<file path="src/rtl/handshake_arb_if.sv">
// Channel/engine handshake bundle for handshake_arb.
// The arbiter takes the slave view; the environment that drives requests and done takes master.
interface handshake_arb_if #(
    parameter int NCH  = 4,
    parameter int ERRW = 8
);
    localparam int CW = (NCH > 1) ? $clog2(NCH) : 1;

    logic [NCH-1:0]  ready;
    logic            done;
    logic            start;
    logic [CW-1:0]   grant_id;
    logic            busy;
    logic [NCH-1:0]  ack;
    logic            timeout;
    logic [ERRW-1:0] err_cnt;

    modport master (
        output ready, done,
        input  start, grant_id, busy, ack, timeout, err_cnt
    );

    modport slave (
        input  ready, done,
        output start, grant_id, busy, ack, timeout, err_cnt
    );
endinterface

</file>
<file path="src/rtl/handshake_arb.sv">
// Round-robin start/done handshake controller: NCH requesters share one engine,
// with an optional WAIT timeout that aborts the transaction and counts errors.
module handshake_arb #(
    parameter int NCH     = 4,
    parameter int TIMEOUT = 256,
    parameter int ERRW    = 8
) (
    input  logic            clk,
    input  logic            rst_l,
    handshake_arb_if.slave  bus
);
    localparam int CW = $clog2(NCH);
    localparam int TW = (TIMEOUT > 0) ? $clog2(TIMEOUT + 1) : 1;

    typedef enum logic [1:0] {IDLE, START, WAIT, ACK} state_t;

    state_t          state_q, state_d;
    logic [CW-1:0]   grant_q, grant_d;
    logic [CW-1:0]   last_q, last_d;
    logic [TW-1:0]   cnt_q, cnt_d;
    logic            abort_q, abort_d;
    logic [ERRW-1:0] err_q, err_d;
    logic            start_q, start_d;
    logic            busy_q, busy_d;
    logic [NCH-1:0]  ack_q, ack_d;
    logic            timeout_q, timeout_d;

    logic            found;
    logic [CW-1:0]   pick;
    logic [CW-1:0]   idx;

    // Outputs are computed from the next state so they are registered yet
    // line up with the state they belong to (start high during START, etc.).
    always_comb begin
        state_d = state_q;
        grant_d = grant_q;
        last_d  = last_q;
        cnt_d   = cnt_q;
        abort_d = abort_q;
        err_d   = err_q;
        found   = 1'b0;
        pick    = last_q;
        idx     = last_q;

        for (int unsigned i = 1; i <= NCH; i++) begin
            idx = CW'((32'(last_q) + i) % NCH);
            if (!found && bus.ready[idx]) begin
                found = 1'b1;
                pick  = idx;
            end
        end

        case (state_q)
            IDLE: begin
                if (found) begin
                    grant_d = pick;
                    last_d  = pick;
                    state_d = START;
                end
            end
            START: begin
                cnt_d   = '0;
                abort_d = 1'b0;
                state_d = WAIT;
            end
            WAIT: begin
                if (bus.done) begin
                    state_d = ACK;
                end else if (TIMEOUT != 0 && cnt_q == TW'(TIMEOUT - 1)) begin
                    state_d = ACK;
                    abort_d = 1'b1;
                    if (err_q != '1)
                        err_d = err_q + 1'b1;
                end else begin
                    cnt_d = cnt_q + 1'b1;
                end
            end
            ACK: begin
                state_d = IDLE;
            end
            default: state_d = IDLE;
        endcase

        start_d   = (state_d == START);
        busy_d    = (state_d != IDLE);
        ack_d     = '0;
        if (state_d == ACK)
            ack_d[grant_d] = 1'b1;
        timeout_d = (state_d == ACK) && abort_d;
    end

    always_ff @(posedge clk or negedge rst_l) begin
        if (!rst_l) begin
            state_q   <= IDLE;
            grant_q   <= '0;
            last_q    <= CW'(NCH - 1);
            cnt_q     <= '0;
            abort_q   <= 1'b0;
            err_q     <= '0;
            start_q   <= 1'b0;
            busy_q    <= 1'b0;
            ack_q     <= '0;
            timeout_q <= 1'b0;
        end else begin
            state_q   <= state_d;
            grant_q   <= grant_d;
            last_q    <= last_d;
            cnt_q     <= cnt_d;
            abort_q   <= abort_d;
            err_q     <= err_d;
            start_q   <= start_d;
            busy_q    <= busy_d;
            ack_q     <= ack_d;
            timeout_q <= timeout_d;
        end
    end

    assign bus.start    = start_q;
    assign bus.grant_id = grant_q;
    assign bus.busy     = busy_q;
    assign bus.ack      = ack_q;
    assign bus.timeout  = timeout_q;
    assign bus.err_cnt  = err_q;
endmodule

</file>
<file path="src/flat_wrapper.sv">
// flat-port wrapper written by rule: the top's interface ports become plain ports
module handshake_arb_flat 
#(
    parameter int NCH     = 4,
    parameter int TIMEOUT = 256,
    parameter int ERRW    = 8
)
  (clk, rst_l, bus_ready, bus_done, bus_start, bus_grant_id, bus_busy, bus_ack, bus_timeout, bus_err_cnt);
  handshake_arb_if #(.NCH(NCH), .ERRW(ERRW)) bus_i ();
  input  logic clk;
  input  logic rst_l;
  input wire logic [$bits(bus_i.ready)-1:0] bus_ready;
  input wire logic [$bits(bus_i.done)-1:0] bus_done;
  output wire logic [$bits(bus_i.start)-1:0] bus_start;
  output wire logic [$bits(bus_i.grant_id)-1:0] bus_grant_id;
  output wire logic [$bits(bus_i.busy)-1:0] bus_busy;
  output wire logic [$bits(bus_i.ack)-1:0] bus_ack;
  output wire logic [$bits(bus_i.timeout)-1:0] bus_timeout;
  output wire logic [$bits(bus_i.err_cnt)-1:0] bus_err_cnt;
  assign bus_i.ready = bus_ready;
  assign bus_i.done = bus_done;
  assign bus_start = bus_i.start;
  assign bus_grant_id = bus_i.grant_id;
  assign bus_busy = bus_i.busy;
  assign bus_ack = bus_i.ack;
  assign bus_timeout = bus_i.timeout;
  assign bus_err_cnt = bus_i.err_cnt;
  handshake_arb #(.NCH(NCH), .TIMEOUT(TIMEOUT), .ERRW(ERRW)) u_core (.clk(clk), .rst_l(rst_l), .bus(bus_i));
endmodule
</file>
<file path="config.mk">
export PLATFORM = ihp-sg13g2
export DESIGN_NAME = handshake_arb_flat
export DESIGN_NICKNAME = d
export VERILOG_FILES = /design/src/rtl/handshake_arb_if.sv /design/src/rtl/handshake_arb.sv /design/src/flat_wrapper.sv
export SDC_FILE = /design/constraint.sdc
export NUM_CORES = 1
export LEC_CHECK = 0
export ABC_AREA = 1
export BUFFER_PORTS_ARGS = -buffer_cell sg13g2_buf_2
export CORE_MARGIN = 22
export CORE_UTILIZATION = 35
export CTS_CLUSTER_DIAMETER = 50
export CTS_CLUSTER_SIZE = 4
export DETAILED_ROUTE_END_ITERATION = 16
export GPL_TIMING_DRIVEN = 0
export SKIP_CTS_REPAIR_TIMING = 1
export SLEW_MARGIN = 20
export SYNTH_ARGS = -nofsm -noshare
export SYNTH_HDL_FRONTEND = slang
export SYNTH_SLANG_ARGS = --single-unit
</file>
<file path="constraint.sdc">
create_clock -name clk -period 3.6 [get_ports clk]
set_clock_uncertainty 0.1 [all_clocks]
set_input_delay 0.36 -clock clk [delete_from_list [all_inputs] [get_ports clk]]
set_output_delay 0.36 -clock clk [all_outputs]
set_load 0.02 [all_outputs]
</file>
<file path="ihp-sg13g2_excerpts/config.mk">
# Excerpt of ihp-sg13g2/config.mk
# The design's config.mk overrides what is set with ?=.
export DONT_USE_CELLS += \
sg13g2_lgcp_1 \
sg13g2_sighold \
sg13g2_slgcp_1 \
sg13g2_dfrbp_2
export IO_PLACER_V ?= Metal2
export IO_PLACER_H ?= Metal3
export MIN_ROUTING_LAYER    ?= Metal2
export MAX_ROUTING_LAYER    ?= Metal5
</file>
<file path="ihp-sg13g2_excerpts/tech.lef">
# Excerpt of ihp-sg13g2/lef/sg13g2_tech.lef
LAYER Metal1
  TYPE ROUTING ;
  DIRECTION HORIZONTAL ;
  PITCH 0.42 ;
  WIDTH 0.16 ;
END Metal1
LAYER Metal2
  TYPE ROUTING ;
  DIRECTION VERTICAL ;
  PITCH 0.48 ;
  WIDTH 0.20 ;
END Metal2
LAYER Metal3
  TYPE ROUTING ;
  DIRECTION HORIZONTAL ;
  PITCH 0.42 ;
  WIDTH 0.20 ;
END Metal3
LAYER Metal4
  TYPE ROUTING ;
  DIRECTION VERTICAL ;
  PITCH 0.48 ;
  WIDTH 0.20 ;
END Metal4
LAYER Metal5
  TYPE ROUTING ;
  DIRECTION HORIZONTAL ;
  PITCH 0.42 ;
  WIDTH 0.20 ;
END Metal5
# Excerpt of ihp-sg13g2/lef/sg13g2_stdcell.lef
SITE CoreSite
  CLASS CORE ;
  SIZE 0.48 BY 3.78 ;
END CoreSite
</file>
<file path="ihp-sg13g2_excerpts/setRC.tcl">
# Excerpt of ihp-sg13g2/setRC.tcl
# kohm/um and pF/um, for estimates until the routed wires are extracted.
set_layer_rc -layer Metal2 -resistance 2.53519E-03 -capacitance 1.69121E-04
set_layer_rc -layer Metal3 -resistance 1.54329E-03 -capacitance 1.82832E-04
set_layer_rc -layer Metal4 -resistance 6.31424E-04 -capacitance 1.66454E-04
set_layer_rc -layer Metal5 -resistance 6.84051E-04 -capacitance 8.57431E-05
set_wire_rc -signal -resistance 2.07259E-03 -capacitance 1.73072E-04
set_wire_rc -clock -resistance 2.48603E-03 -capacitance 1.44812E-04
</file>
<file path="ihp-sg13g2_excerpts/cells.lib">
/* An excerpt, not the whole library; the values are those that the flow read. It holds, for a
   selection of cell families, the type with the most total area after synthesis (run 1). Some cells
   of the worst setup path after layout (run 1) are included. Delay tables are given for some arcs
   of that path, cut to the rows and columns near its slews and loads. Where several tables fit an
   arc's edges, the slowest sets its delay; tables that set no delay on this path are left out.
   Other cells, attributes and tables are omitted. */
/* ihp-sg13g2/lib/sg13g2_stdcell_typ_1p20V_25C.lib */
library (sg13g2_stdcell_typ_1p20V_25C) {
  delay_model : table_lookup;
  capacitive_load_unit (1,pf);
  leakage_power_unit : "1pW";
  time_unit : "1ns";
  voltage_unit : "1V";
  nom_temperature : 25;
  nom_voltage : 1.2;
  operating_conditions (sg13g2_stdcell_typ_1p20V_25C) {
    process : 1;
    temperature : 25;
    voltage : 1.2;
  }
  lu_table_template (TIMING_DELAY_7x7ds1) {
    variable_1 : input_net_transition;
    variable_2 : total_output_net_capacitance;
  }
  cell (sg13g2_buf_4) {
    area : 14.5152;
    pin (X) {
      direction : "output";
      function : "A";
      max_capacitance : 1.2;
      timing () {
        related_pin : "A";
        timing_sense : positive_unate;
        timing_type : combinational;
        cell_rise (TIMING_DELAY_7x7ds1) {
          index_1 ("0.0186, 0.0966");
          index_2 ("0.001, 0.0936");
          values ( \
            "0.0708627, 0.146472", \
            "0.112562, 0.189354" \
          );
        }
      }
    }
    pin (A) {
      direction : "input";
      capacitance : 0.00370215;
    }
  }
  cell (sg13g2_dfrbpq_1) {
    area : 48.9888;
    cell_leakage_power : 510.516;
    pin (Q) {
      direction : "output";
      function : "IQ";
      max_capacitance : 0.3;
      timing () {
        related_pin : "CLK";
        timing_sense : non_unate;
        timing_type : rising_edge;
        cell_rise (TIMING_DELAY_7x7ds1) {
          index_1 ("0.0186, 0.0966, 0.174");
          index_2 ("0.001, 0.0234, 0.039");
          values ( \
            "0.156312, 0.221556, 0.264872", \
            "0.193883, 0.259702, 0.303134", \
            "0.219552, 0.28525, 0.328671" \
          );
        }
      }
    }
    pin (CLK) {
      direction : "input";
      capacitance : 0.00276968;
    }
    pin (D) {
      direction : "input";
      capacitance : 0.00141962;
    }
    pin (RESET_B) {
      direction : "input";
      capacitance : 0.00508666;
    }
    ff (IQ,IQN) {
      clear : "RESET_B'";
      clocked_on : "CLK";
      next_state : "D";
    }
  }
  cell (sg13g2_inv_1) {
    area : 5.4432;
    cell_leakage_power : 63.0032;
    pin (Y) {
      direction : "output";
      function : "!(A)";
      max_capacitance : 0.3;
    }
    pin (A) {
      direction : "input";
      capacitance : 0.00286745;
    }
  }
  cell (sg13g2_nand2_1) {
    area : 7.2576;
    cell_leakage_power : 81.2456;
    pin (Y) {
      direction : "output";
      function : "!(A*B)";
      max_capacitance : 0.3;
    }
    pin (A) {
      direction : "input";
      capacitance : 0.00288593;
    }
    pin (B) {
      direction : "input";
      capacitance : 0.00297812;
    }
  }
  cell (sg13g2_nand2_2) {
    area : 10.8864;
    pin (Y) {
      direction : "output";
      function : "!(A*B)";
      max_capacitance : 0.6;
      timing () {
        related_pin : "A";
        timing_sense : negative_unate;
        timing_type : combinational;
        cell_fall (TIMING_DELAY_7x7ds1) {
          index_1 ("0.0186, 0.0966, 0.174");
          index_2 ("0.001, 0.0468, 0.078");
          values ( \
            "0.027759, 0.128487, 0.194985", \
            "0.0486642, 0.169885, 0.237191", \
            "0.0604594, 0.205843, 0.277278" \
          );
        }
      }
    }
    pin (A) {
      direction : "input";
      capacitance : 0.00559162;
    }
    pin (B) {
      direction : "input";
      capacitance : 0.00571313;
    }
  }
  cell (sg13g2_nand3_1) {
    area : 9.072;
    pin (Y) {
      direction : "output";
      function : "!(A*B*C)";
      max_capacitance : 0.3;
      timing () {
        related_pin : "A";
        timing_sense : negative_unate;
        timing_type : combinational;
        cell_fall (TIMING_DELAY_7x7ds1) {
          index_1 ("0.0186, 0.0966");
          index_2 ("0.001, 0.0234, 0.039");
          values ( \
            "0.0439296, 0.180243, 0.273306", \
            "0.0694206, 0.217081, 0.310674" \
          );
        }
      }
    }
    pin (A) {
      direction : "input";
      capacitance : 0.00287977;
    }
    pin (B) {
      direction : "input";
      capacitance : 0.00300949;
    }
    pin (C) {
      direction : "input";
      capacitance : 0.00297917;
    }
  }
  cell (sg13g2_nor2b_2) {
    area : 12.7008;
    pin (Y) {
      direction : "output";
      function : "!(A+!B_N)";
      max_capacitance : 0.6;
      timing () {
        related_pin : "A";
        timing_sense : negative_unate;
        timing_type : combinational;
        cell_rise (TIMING_DELAY_7x7ds1) {
          index_1 ("0.0186, 0.0966, 0.174");
          index_2 ("0.001, 0.0468, 0.078");
          values ( \
            "0.0307219, 0.166918, 0.257092", \
            "0.0513053, 0.202243, 0.292557", \
            "0.0617032, 0.235822, 0.327424" \
          );
        }
      }
    }
    pin (A) {
      direction : "input";
      capacitance : 0.00567165;
    }
    pin (B_N) {
      direction : "input";
      capacitance : 0.00268047;
    }
  }
  cell (sg13g2_o21ai_1) {
    area : 9.072;
    cell_leakage_power : 126.64;
    pin (Y) {
      direction : "output";
      function : "!((A1+A2)*B1)";
      max_capacitance : 0.3;
      timing () {
        related_pin : "B1";
        timing_sense : negative_unate;
        timing_type : combinational;
        when : "(!A1 * A2)";
        cell_rise (TIMING_DELAY_7x7ds1) {
          index_1 ("0.0186, 0.0966");
          index_2 ("0.001, 0.0234, 0.039");
          values ( \
            "0.0262113, 0.103863, 0.156151", \
            "0.049992, 0.147256, 0.200681" \
          );
        }
      }
    }
    pin (A1) {
      direction : "input";
      capacitance : 0.00337155;
    }
    pin (A2) {
      direction : "input";
      capacitance : 0.0033406;
    }
    pin (B1) {
      direction : "input";
      capacitance : 0.00320963;
    }
  }
}
</file>
# The excerpt's cells in the synthesized netlist (run 1)
synth_cells_by_type:
  columns: ["cell_type", "n", "total_area_um2"]
  rows:
  - ["dfrbpq_1", 31, 1518.7]
  - ["nand2_1", 73, 529.8]
  - ["nand3_1", 15, 136.1]
  - ["o21ai_1", 14, 127.0]
  - ["inv_1", 18, 98.0]
  - ["nand2_2", 4, 43.5]
  - ["nor2b_2", 3, 38.1]
  - ["buf_4", 1, 14.5]
  - ["types not in the excerpt (13)", 56, 558.8]
  - ["all cells", 215, 3064.5]

# Cell delays on the worst setup path of the routed design (run 1)
# Loads are pin plus wire capacitance. Wire resistance can move a delay away from a plain table lookup.
layout_path_start:
  kind: "reg2reg"
  launch_clk_at_ns: 0.2182
layout_path_arcs:
  columns: ["cell_type", "arc", "edge_in_out", "wire_delay_in_ns", "input_transition_ns", "fanout", "load_pF", "cell_delay_ns"]
  rows:
  - ["dfrbpq_1", "CLK->Q", "rise->rise", 0.0000, 0.0390, 5, 0.0192, 0.2192]
  - ["nand3_1", "A->Y", "rise->fall", 0.0000, 0.0854, 3, 0.0134, 0.1467]
  - ["nor2b_2", "A->Y", "fall->rise", 0.0001, 0.1359, 3, 0.0136, 0.1012]
  - ["nand2_2", "A->Y", "rise->fall", 0.0001, 0.0878, 3, 0.0138, 0.0795]
  - ["nor2b_2", "A->Y", "fall->rise", 0.0001, 0.0615, 4, 0.0195, 0.1004]
  - ["nand2_2", "A->Y", "rise->fall", 0.0002, 0.1000, 2, 0.0098, 0.0727]
  - ["nor2b_2", "A->Y", "fall->rise", 0.0000, 0.0531, 3, 0.0144, 0.0815]
  - ["nand2_2", "A->Y", "rise->fall", 0.0001, 0.0788, 3, 0.0137, 0.0762]
  - ["nand3_1", "A->Y", "fall->rise", 0.0001, 0.0600, 1, 0.0032, 0.0455]
  - ["buf_2", "A->X", "rise->rise", 0.0000, 0.0447, 7, 0.0341, 0.1192]
  - ["buf_4", "A->X", "rise->rise", 0.0005, 0.0788, 3, 0.0138, 0.1135]
  - ["buf_1", "A->X", "rise->rise", 0.0001, 0.0330, 8, 0.0366, 0.1583]
  - ["nand2_1", "A->Y", "rise->fall", 0.0005, 0.1547, 1, 0.0055, 0.0884]
  - ["o21ai_1", "B1->Y", "fall->rise", 0.0000, 0.0643, 1, 0.0038, 0.0511]
layout_capture:
  arrival_ns: 1.6737
  t_required_ns: 3.5842
  slack_ns: 1.9105

==> metrics, run 1 <==
TritonCTS buffer count 9; worst slew pin tran between 0.2 and 0.25 ns; setup repair after global routing missed its margin false; CTS tree done; CP max stage cell dfrbpq_1; Net count, final 264; CP max FO 8; row cnt 24; clock share of power 0.147; first-pass GRT wire length 7.992 mm; Syn. warnings 1; CTS Sinks 31; LEAKAGE 0.3203 uW; Total GRT Usage 0.03831; vias in the first global route 1367; largest net degree at the start of global routing 9; commonest non-fill, non-tap cells in the layout nand2_1, dfrbpq_1, buf_2, inv_1, nand3_1; multi-input combinational cell area 1415 sq um; Port Buffers 23; worst path arrival time around 1.7 ns; initial antenna violation count 0; Total Neg Setup Slack 0 ns; top cell type's share of synthesized area 0.4956; DP Wirelength 3.878 mm; CP endpoint kind flop; R2R setup slack 1.91 ns; core footprint roughly 8400 sq um; final cycle utilization of the critical path 0.4693; post-synthesis sequential area ratio 0.4956; Routed Antenna Nets 0; Largest delay share family, worst path simple AND/OR/NAND/NOR gates; H-tree levels 3; area of the mapped netlist around 3100 sq um; DR iter-0 viols 29; top cells by area, synth dfrbpq_1, nand2_1, nand3_1; Hold Crit Class reg2reg; max_cap viols 0; pwr/cell area 340.1 nW/um^2; Psw ~370 uW; top layer in use Metal4; diode count 0; largest family of logic cells by synthesized area simple AND/OR/NAND/NOR gates; CP Class reg2reg; mux contribution to synthesized area 0; Clock Path Buffers 2; number of remaining DRC errors 0; tap cell count 0; # setup viols final 0; Int Pwr 812.2 uW; syn_area_per_cell 14.25 sq um; P&R area growth vs syn 13.14%; FF/Latch Area between 1500 and 2000 sq um; max-slew violation count 0; slew margin rel. 0.9017; Die Area 18930 sq um; min cycle time layout 1.689 ns; Remaining Overflow, GRT 0; commonest register cell after synthesis dfrbpq_1; total number of vias 1368; post-synthesis cell type count 21; xor/xnor share of the synthesized area 0.04263; worst-skew pair later-pin latency 0.22 ns; DRT Metal2 WL approximately 2.6 mm; Pre-antenna DRT Iters 4; Combinational Power Share 0.357; wire length on Metal4 38 um; root buf cell buf_4; die span in x 137.6 um; max-fanout violation count 0; via density per instance 5.344; Mapped Nets between 200 and 250; Critical Path RT 3.58 ns; Util after Layout 0.4104; # fillers 554; Critical path buffers and inverters 3; CP startpoint kind flop; Post-Synthesis Cells 215; sequential power share 0.496; status finished, final reports clean; simple-gate share of the synthesized area 0.3541; most common cell after layout, fill and taps aside nand2_1; share of cells above drive strength 1 0.1797; Routed wire per std cell 19.41 um; Peak VDD IR approximately 4500 uV; WL final 4.969 mm; fmax 591.9 MHz; compound-cell area share of the yosys netlist 0.06513; cell chain of the critical path nand3_1 > nor2b_2 > nand2_2 > nor2b_2 > nand2_2 > nor2b_2 > nand2_2 > nand3_1 > buf_2 > buf_4 > buf_1 > nand2_1 > o21ai_1; Metal3 WL 2.366 mm; Synth area leader dfrbpq_1; final hold violations 0; switching share of power 0.3109; die height 137.6 um; slowest stage delay, CP ~0.22 ns; I/O pin cnt 24; clk slew on worst S/H paths 0.04 ns; Initial Util 0.3628; flops & latches, synth 31; Placer Congestion roughly 0.50
worst paths after layout:
path | endpoint | depth (start not counted) | start
min reg2reg | u_core.cnt_q[8] | 2 | u_core.cnt_q[8]
max in group asynchronous | u_core.last_q[0] | 3 | rst_l
max | u_core.cnt_q[5] | 13 | u_core.cnt_q[0]
min | u_core.cnt_q[8] | 2 | u_core.cnt_q[8]
min in group asynchronous | u_core.bus.err_cnt[3] | 2 | rst_l
max reg2reg | u_core.cnt_q[5] | 13 | u_core.cnt_q[0]
cell usage after synthesis, types with 3 or more instances:
cell type / number
nor2b_1: 7
dfrbpq_1: 31
xnor2_1: 4
xor2_1: 5
nand3b_1: 3
o21ai_1: 14
nor2_1: 13
nand3_1: 15
nor2b_2: 3
nand2b_1: 10
nand2_2: 4
inv_1: 18
a21oi_1: 5
nand2_1: 73
sequential cells by signal, summed over array words and instances (netlist names):
| register | flops |
|---|---|
| u_core.abort_q | 1 |
| u_core.cnt_q | 9 |
| u_core.bus.start | 1 |
| u_core.bus.err_cnt | 8 |
| u_core.bus.ack | 4 |
| u_core.bus.busy | 1 |
| u_core.last_q | 2 |
| u_core.bus.grant_id | 2 |
| u_core.bus.timeout | 1 |
| u_core.state_q | 2 |
worst register-to-register path, stage delays in order, from the launching register on:
cell	delay, ns
dfrbpq_1	0.22
nand3_1	0.15
nor2b_2	0.10
nand2_2	0.08
nor2b_2	0.10
nand2_2	0.07
nor2b_2	0.08
nand2_2	0.08
nand3_1	0.05
buf_2	0.12
buf_4	0.11
buf_1	0.16
nand2_1	0.09
o21ai_1	0.05
power by group through the flow:
stage / logic [uW] / registers, uW / clock network (uW)
floorplan: 300 / 602 / 0
global placement: 409 / 589 / 0
detailed placement: 423 / 589 / 0
CTS: 424 / 585 / 179
global route: 485 / 589 / 191
finish: 421 / 585 / 174
per-layer routing:
metal   up-vias  track usage
Metal1      787            -
Metal2      573      0.08946
Metal3        8      0.06635
Metal5        -            0
Metal4        0            0
logic make-up after synthesis:
| group | Yosys count |
|---|---|
| compound gates | 21 |
| xor+xnor | 9 |
| buf+inv | 21 |
| flops | 31 |
| simple gates | 133 |
layout make-up:
type | instances | area share
clock inverters | 1 | 0.001570
inverters | 18 | 0.02826
flip-flops and latches | 31 | 0.4380
multi-input cells | 163 | 0.4082
repair buffers | 31 | 0.07692
plain buffers | 3 | 0.009419
clock buffers | 9 | 0.03768
per-stage QoR:
step | power, uW | instance area, sq um | hold slack [ns] | setup slack (ns) | instances
after floorplan | 902.4 | 3065 | 0.1465 | 2.246 | 215
after global placement | 998.0 | 3273 | 0.1555 | 2.025 | 238
after detailed placement | 1012 | 3331 | 0.1587 | 1.942 | 246
after CTS | 1188 | 3467 | 0.1705 | 1.904 | 256
after global routing | 1266 | 3467 | 0.1793 | 1.749 | 256
final | 1179 | 3467 | 0.1669 | 1.911 | 256
(Power assumes the default switching activity.)
==> run 2: changes to the inputs <==
==> constraint.sdc (replaced) <==
create_clock -name clk -period 1.6 [get_ports clk]
set_clock_uncertainty 0.1 [all_clocks]
set_input_delay 0.16 -clock clk [delete_from_list [all_inputs] [get_ports clk]]
set_output_delay 0.16 -clock clk [all_outputs]
set_load 0.02 [all_outputs]
==> run 2 against run 1 <==
Design area grew 4.8%. Largest power group unchanged. Utilization grew 2.0 points. Sequential power grew 130%.
==> metrics, run 2 (synthesis results as in run 1) <==
worst hold stages 5 (+3); core footprint 8448 sq um (unchanged); row cnt 24 (unchanged); Total GRT Usage 0.03831 (unchanged); Peak VDD IR 10050 uV (+120%); DP Wirelength 3.878 mm (unchanged); TritonCTS buffer count 9 (unchanged); die height 137.6 um (unchanged); Port Buffers 23 (unchanged); vias in the first global route 1367 (unchanged); pwr/cell area 765.7 nW/um^2 (+130%); sequential power share 0.475 (-0.021); CP max stage cell dfrbpq_2; worst path arrival time 1.47 ns (-0.20 ns); final hold violations 0 (unchanged); P&R area growth vs syn 18.53%; worst-skew pair later-pin latency 0.22 ns (about the same); clock share of power 0.141 (-0.006); hold_ws 0.1365 ns (-0.03033 ns); share of cells above drive strength 1 0.2111 (+0.03142); total number of vias 1426 (+4.2%); number of remaining DRC errors 0 (unchanged); slowest stage delay, CP 0.20 ns (-0.02 ns); clk slew on worst S/H paths 0.04 ns (about the same); post-route setup slack 0.1170 ns (-1.794 ns); largest net degree at the start of global routing 9 (unchanged); Util after Layout 0.4300 (+0.01954); Pwr Total 2781 uW (+140%); Pre-antenna DRT Iters 4 (unchanged); Combinational Power Share 0.384 (+0.027); worst slew pin tran 0.2448 ns (-0.001786 ns); LEAKAGE 0.3123 uW (-2.5%); R2R depth 13 (unchanged); max_cap viols 0 (unchanged); via density per instance 5.281 (-1.2%); Initial Util 0.3628 (unchanged); Worst Hold Path EP u_core.abort_q; DR iter-0 viols 31 (+6.9%); Int Pwr 1922 uW (+140%); CP endpoint kind flop; fmax 674.3 MHz (+14%); max-fanout violation count 0 (unchanged); min cycle time layout 1.483 ns (-0.2065 ns); CP Class reg2reg; Net count, final 278 (+5.3%); WL final 5.097 mm (+2.6%); first-pass GRT wire length 7.992 mm (unchanged); largest register by flop count u_core.cnt_q; hold_sp bus_done; H-tree levels 3 (unchanged); Critical path buffers and inverters 3 (unchanged); Routed wire per std cell 18.88 um (-2.7%); Critical Path RT 1.59 ns (-1.99 ns); # fillers 549 (-0.90%); max-slew violation count 0 (unchanged); Largest delay share family, worst path simple AND/OR/NAND/NOR gates; Psw 858.9 uW (+130%); CTS tree done; CP max FO 8 (unchanged); Post-Place Setup Slack -0.05846 ns (-2.000 ns); reg2reg start u_core.cnt_q[1]; final cycle utilization of the critical path 0.9269 (+0.4576); die span in x 137.6 um (unchanged); Placer Congestion 0.5031 (unchanged); Routed Antenna Nets 0 (unchanged); slew margin rel. 0.9024 (about the same); worst reg2reg endpoint u_core.cnt_q[4]; I/O pin cnt 24 (unchanged); R2R setup slack 0.12 ns (-1.79 ns); Clock Path Buffers 2 (unchanged); initial antenna violation count 0 (unchanged); Die Area 18930 sq um (unchanged); Remaining Overflow, GRT 0 (unchanged); tap cell count 0 (unchanged); root buf cell buf_4; switching share of power 0.3088 (-0.002077); max FFs per register 9 (unchanged); Total Neg Setup Slack 0 ns (unchanged); commonest non-fill, non-tap cells in the layout nand2_1, dfrbpq_1, buf_2, inv_1, buf_1; cell chain of the critical path nand3_1 > nor2b_2 > nand2_2 > nor2b_2 > nand2_2 > nor2b_2 > nand2_2 > nand3_1 > buf_2 > buf_4 > buf_8 > nand2_1 > o21ai_1; status finished, final reports clean; CTS Sinks 31 (unchanged); diode count 0 (unchanged); most common cell after layout, fill and taps aside nand2_1; # setup viols final 0 (unchanged); CP startpoint kind flop; Hold Crit Class in2reg
## run 2: final cells by class
| cell class | count | area (sq um) | area share |
|---|---|---|---|
| multi-input cells | 163 | 1439 | 0.3961 |
| plain buffers | 3 | 32.66 | 0.008991 |
| clock inverters | 1 | 5.443 | 0.001499 |
| clock buffers | 9 | 130.6 | 0.03596 |
| inverters | 18 | 97.98 | 0.02697 |
| flip-flops and latches | 31 | 1524 | 0.4196 |
| repair buffers | 45 | 402.8 | 0.1109 |
## run 2: stage by stage
stage / cells / area, sq um
after floorplan: 215 / 3065
after global placement: 238 / 3273
after detailed placement: 246 / 3331
after CTS: 256 / 3467
after global routing: 270 / 3632
final: 270 / 3632
## run 2: power groups by stage
stage / Combinational [uW] / Clock [uW] / Sequential, uW
CTS: 954 / 402 / 1320
floorplan: 675 / 0 / 1350
detailed placement: 951 / 0 / 1330
global placement: 920 / 0 / 1320
finish: 1070 / 392 / 1320
global route: 1220 / 435 / 1330
## run 2: how the worst max path moves through the flow
stage                                startpoint  cells past startpoint                    end  slack [ns]
after CTS                       u_core.cnt_q[0]                     13        u_core.cnt_q[5]        -0.1
final                           u_core.cnt_q[1]                     13        u_core.cnt_q[4]        0.12
after floorplan           u_core.bus.err_cnt[0]                      9  u_core.bus.err_cnt[0]        0.25
after detailed placement        u_core.cnt_q[0]                     13        u_core.cnt_q[5]       -0.06
after global placement          u_core.cnt_q[0]                     10  u_core.bus.err_cnt[0]        0.06
after global routing           u_core.last_q[0]                     11      u_core.bus.ack[0]       -0.01
## run 2: tightest hold or removal path, cell delays in order
cell	delay (ns)
buf_2	0.06
nor2_2	0.04
buf_8	0.08
inv_1	0.04
nand2_1	0.04
## run 2: layer usage
| layer | global-route usage | part of all wire | wire length (um) | vias to the layer above |
|---|---|---|---|---|
| Metal1 | - | - | - | 811 |
| Metal2 | 0.08946 | 0.52 | 2649 | 606 |
| Metal3 | 0.06635 | 0.47 | 2403 | 9 |
| Metal4 | 0 | 0.0084 | 43 | 0 |
| Metal5 | 0 | 0 | 0 | - |
==> run 3: changes to the inputs <==
--- a/config.mk
+++ b/config.mk
@@ -6,7 +6,7 @@
 export NUM_CORES = 1
 export LEC_CHECK = 0
 export ABC_AREA = 1
-export BUFFER_PORTS_ARGS = -buffer_cell sg13g2_buf_2
+export BUFFER_PORTS_ARGS = -buffer_cell sg13g2_buf_1
 export CORE_MARGIN = 22
 export CORE_UTILIZATION = 35
 export CTS_CLUSTER_DIAMETER = 50
==> constraint.sdc (replaced) <==
create_clock -name clk -period 1.65 [get_ports clk]
set_clock_uncertainty 0.1 [all_clocks]
set_input_delay 0.165 -clock clk [delete_from_list [all_inputs] [get_ports clk]]
set_output_delay 0.165 -clock clk [all_outputs]
set_load 0.02 [all_outputs]
==> run 3 against run 2 <==
Maximum frequency is 2.8% lower. Combinational power is 10% lower. Flip-flop and latch count stayed put. Design area is 3.6% lower. Register-to-register slack hardly changed. Critical path depth stayed put. Sequential power is 3% lower. Highest routed layer unchanged.
==> metrics, run 3 (synthesis results as in run 1) <==
final cell area excluding filler cells 3502 sq um (-3.6%); Routed Antenna Nets 0 (unchanged); Pre-antenna DRT Iters 4 (unchanged); Die Area 18930 sq um (unchanged); Net count, final 270 (-2.9%); worst reg2reg endpoint u_core.cnt_q[5]; Remaining Overflow, GRT 0 (unchanged); core footprint 8448 sq um (unchanged); worst slew pin tran 0.2236 ns (-0.02117 ns); die height 137.6 um (unchanged); clk slew on worst S/H paths 0.04 ns (about the same); CTS Sinks 31 (unchanged); total number of vias 1410 (-1.1%); Placer Congestion 0.5071 (+0.80%); I/O pin cnt 24 (unchanged); CP max FO 8 (unchanged); largest net degree at the start of global routing 9 (unchanged); R2R setup slack 0.12 ns (about the same); setup repair after global routing missed its margin false; DP Wirelength 3.916 mm (+1.0%); Critical Path RT 1.64 ns (+0.05 ns); # fillers 530 (-3.5%); Total GRT Usage 0.03852 (+0.0002105); fmax 655.7 MHz (-2.8%); via density per instance 5.382 (+1.9%); Worst setup startpoint u_core.cnt_q[0]; vias in the first global route 1415 (+3.5%); switching share of power 0.3092 (+0.0004385); Post-Place Setup Slack -0.02498 ns (+0.03348 ns); number of remaining DRC errors 0 (unchanged); H-tree levels 3 (unchanged); slew margin rel. 0.9108 (+0.008441); CTS tree done; CP startpoint kind flop; R2R depth 13 (unchanged); worst-skew pair later-pin latency 0.22 ns (about the same); die span in x 137.6 um (unchanged); status finished, final reports clean; DR iter-0 viols 58 (+87%); min cycle time layout 1.525 ns (+0.04219 ns); first-pass GRT wire length 8.215 mm (+2.8%); commonest non-fill, non-tap cells in the layout nand2_1, buf_1, dfrbpq_1, inv_1, nand3_1; sequential power share 0.490 (+0.015); initial antenna violation count 0 (unchanged); most common cell after layout, fill and taps aside nand2_1; LEAKAGE 0.3232 uW (+3.5%); diode count 0 (unchanged); CP Class reg2reg; # setup viols final 0 (unchanged); worst path arrival time 1.51 ns (+0.04 ns); row cnt 24 (unchanged); Routed wire per std cell 19.24 um (+1.9%); worst setup path end u_core.cnt_q[5]; Initial Util 0.3628 (unchanged); max FFs per register 9 (unchanged); Clock Path Buffers 2 (unchanged); max-fanout violation count 0 (unchanged); post-route setup slack 0.1248 ns (+0.007812 ns); max-slew violation count 0 (unchanged); largest register by flop count u_core.cnt_q; Total Neg Setup Slack 0 ns (unchanged); reg2reg start u_core.cnt_q[0]; Combinational Power Share 0.368 (-0.016); final hold violations 0 (unchanged); Psw 807.7 uW (-6.0%); Hold Crit Class in2reg; Peak VDD IR 4860 uV (-52%); max_cap viols 0 (unchanged); CP endpoint kind flop; Port Buffers 23 (unchanged); WL final 5.040 mm (-1.1%); pwr/cell area 745.8 nW/um^2 (-2.6%); P&R area growth vs syn 14.27%; TritonCTS buffer count 9 (unchanged); root buf cell buf_4; tap cell count 0 (unchanged); post-placement cell area 3297 sq um (-1.0%); Int Pwr 1804 uW (-6.2%); final cycle utilization of the critical path 0.9244 (-0.002519); clock share of power 0.142 (about the same); share of cells above drive strength 1 0.1183 (-0.09279)
run 3: cell types whose count changed in the layout (fill, tap and decap cells not counted), moves of 2 or more:
cell	previous run	this run
buf_1	19	34
buf_2	26	3
buf_4	10	12
buf_8	2	0
run 3: area by class of cell:
type                            count  area, sq um  area share
Clock buffer                        9        130.6     0.03731
Clock inverter                      1        5.443    0.001554
Timing Repair Buffer               37        284.9     0.08135
Multi-Input combinational cell    163         1428      0.4078
Sequential cell                    31         1522      0.4347
Buffer                              3        32.66    0.009326
Inverter                           18        97.98     0.02798
run 3: per-layer routing:
metal,vias up,wire length (um),part of all wire,global-route usage
Metal1,794,-,-,-
Metal2,597,2636,0.52,0.09435
Metal3,19,2344,0.47,0.06342
Metal4,0,59,0.012,0
Metal5,-,0,0,0
run 3: power by group through the flow:
stage               Combinational (uW)  Clock, uW  Sequential, uW
finish                             961        372            1280
global route                      1100        411            1290
CTS                                913        381            1280
detailed placement                 906          0            1290
global placement                   877          0            1290
floorplan                          655          0            1310
run 3: worst max-delay path: stages (launching register included):
cell and delay, ns:
dfrbpq_2 0.21, nand3_1 0.13, nor2b_2 0.10, nand2_2 0.08, nor2b_2 0.09, nand2_2 0.07, nor2b_2 0.08, nand2_2 0.08
nand3_1 0.05, buf_2 0.10, buf_4 0.10, buf_4 0.11, nand2_1 0.06, o21ai_1 0.05
run 3: per-stage QoR:
step | hold WS, ns | instances | total power [uW] | utilization
global placement | 0.1561 | 238 | 2162 | 0.3825
finish | 0.09720 | 262 | 2612 | 0.4145
floorplan | 0.1465 | 215 | 1969 | -
CTS | 0.08078 | 257 | 2572 | 0.4064
global route | 0.1018 | 262 | 2802 | 0.4145
detailed placement | 0.1635 | 247 | 2196 | 0.3902
run 3: worst min path at each step:
| stage | start | slack [ns] | end | cells past startpoint |
|---|---|---|---|---|
| finish | bus_done | 0.1 | u_core.bus.err_cnt[5] | 4 |
| global route | bus_done | 0.10 | u_core.bus.err_cnt[5] | 4 |
| CTS | bus_done | 0.08 | u_core.bus.err_cnt[5] | 4 |
| detailed placement | u_core.cnt_q[8] | 0.16 | u_core.cnt_q[8] | 2 |
| global placement | u_core.cnt_q[8] | 0.16 | u_core.cnt_q[8] | 2 |
| floorplan | u_core.cnt_q[8] | 0.15 | u_core.cnt_q[8] | 2 |
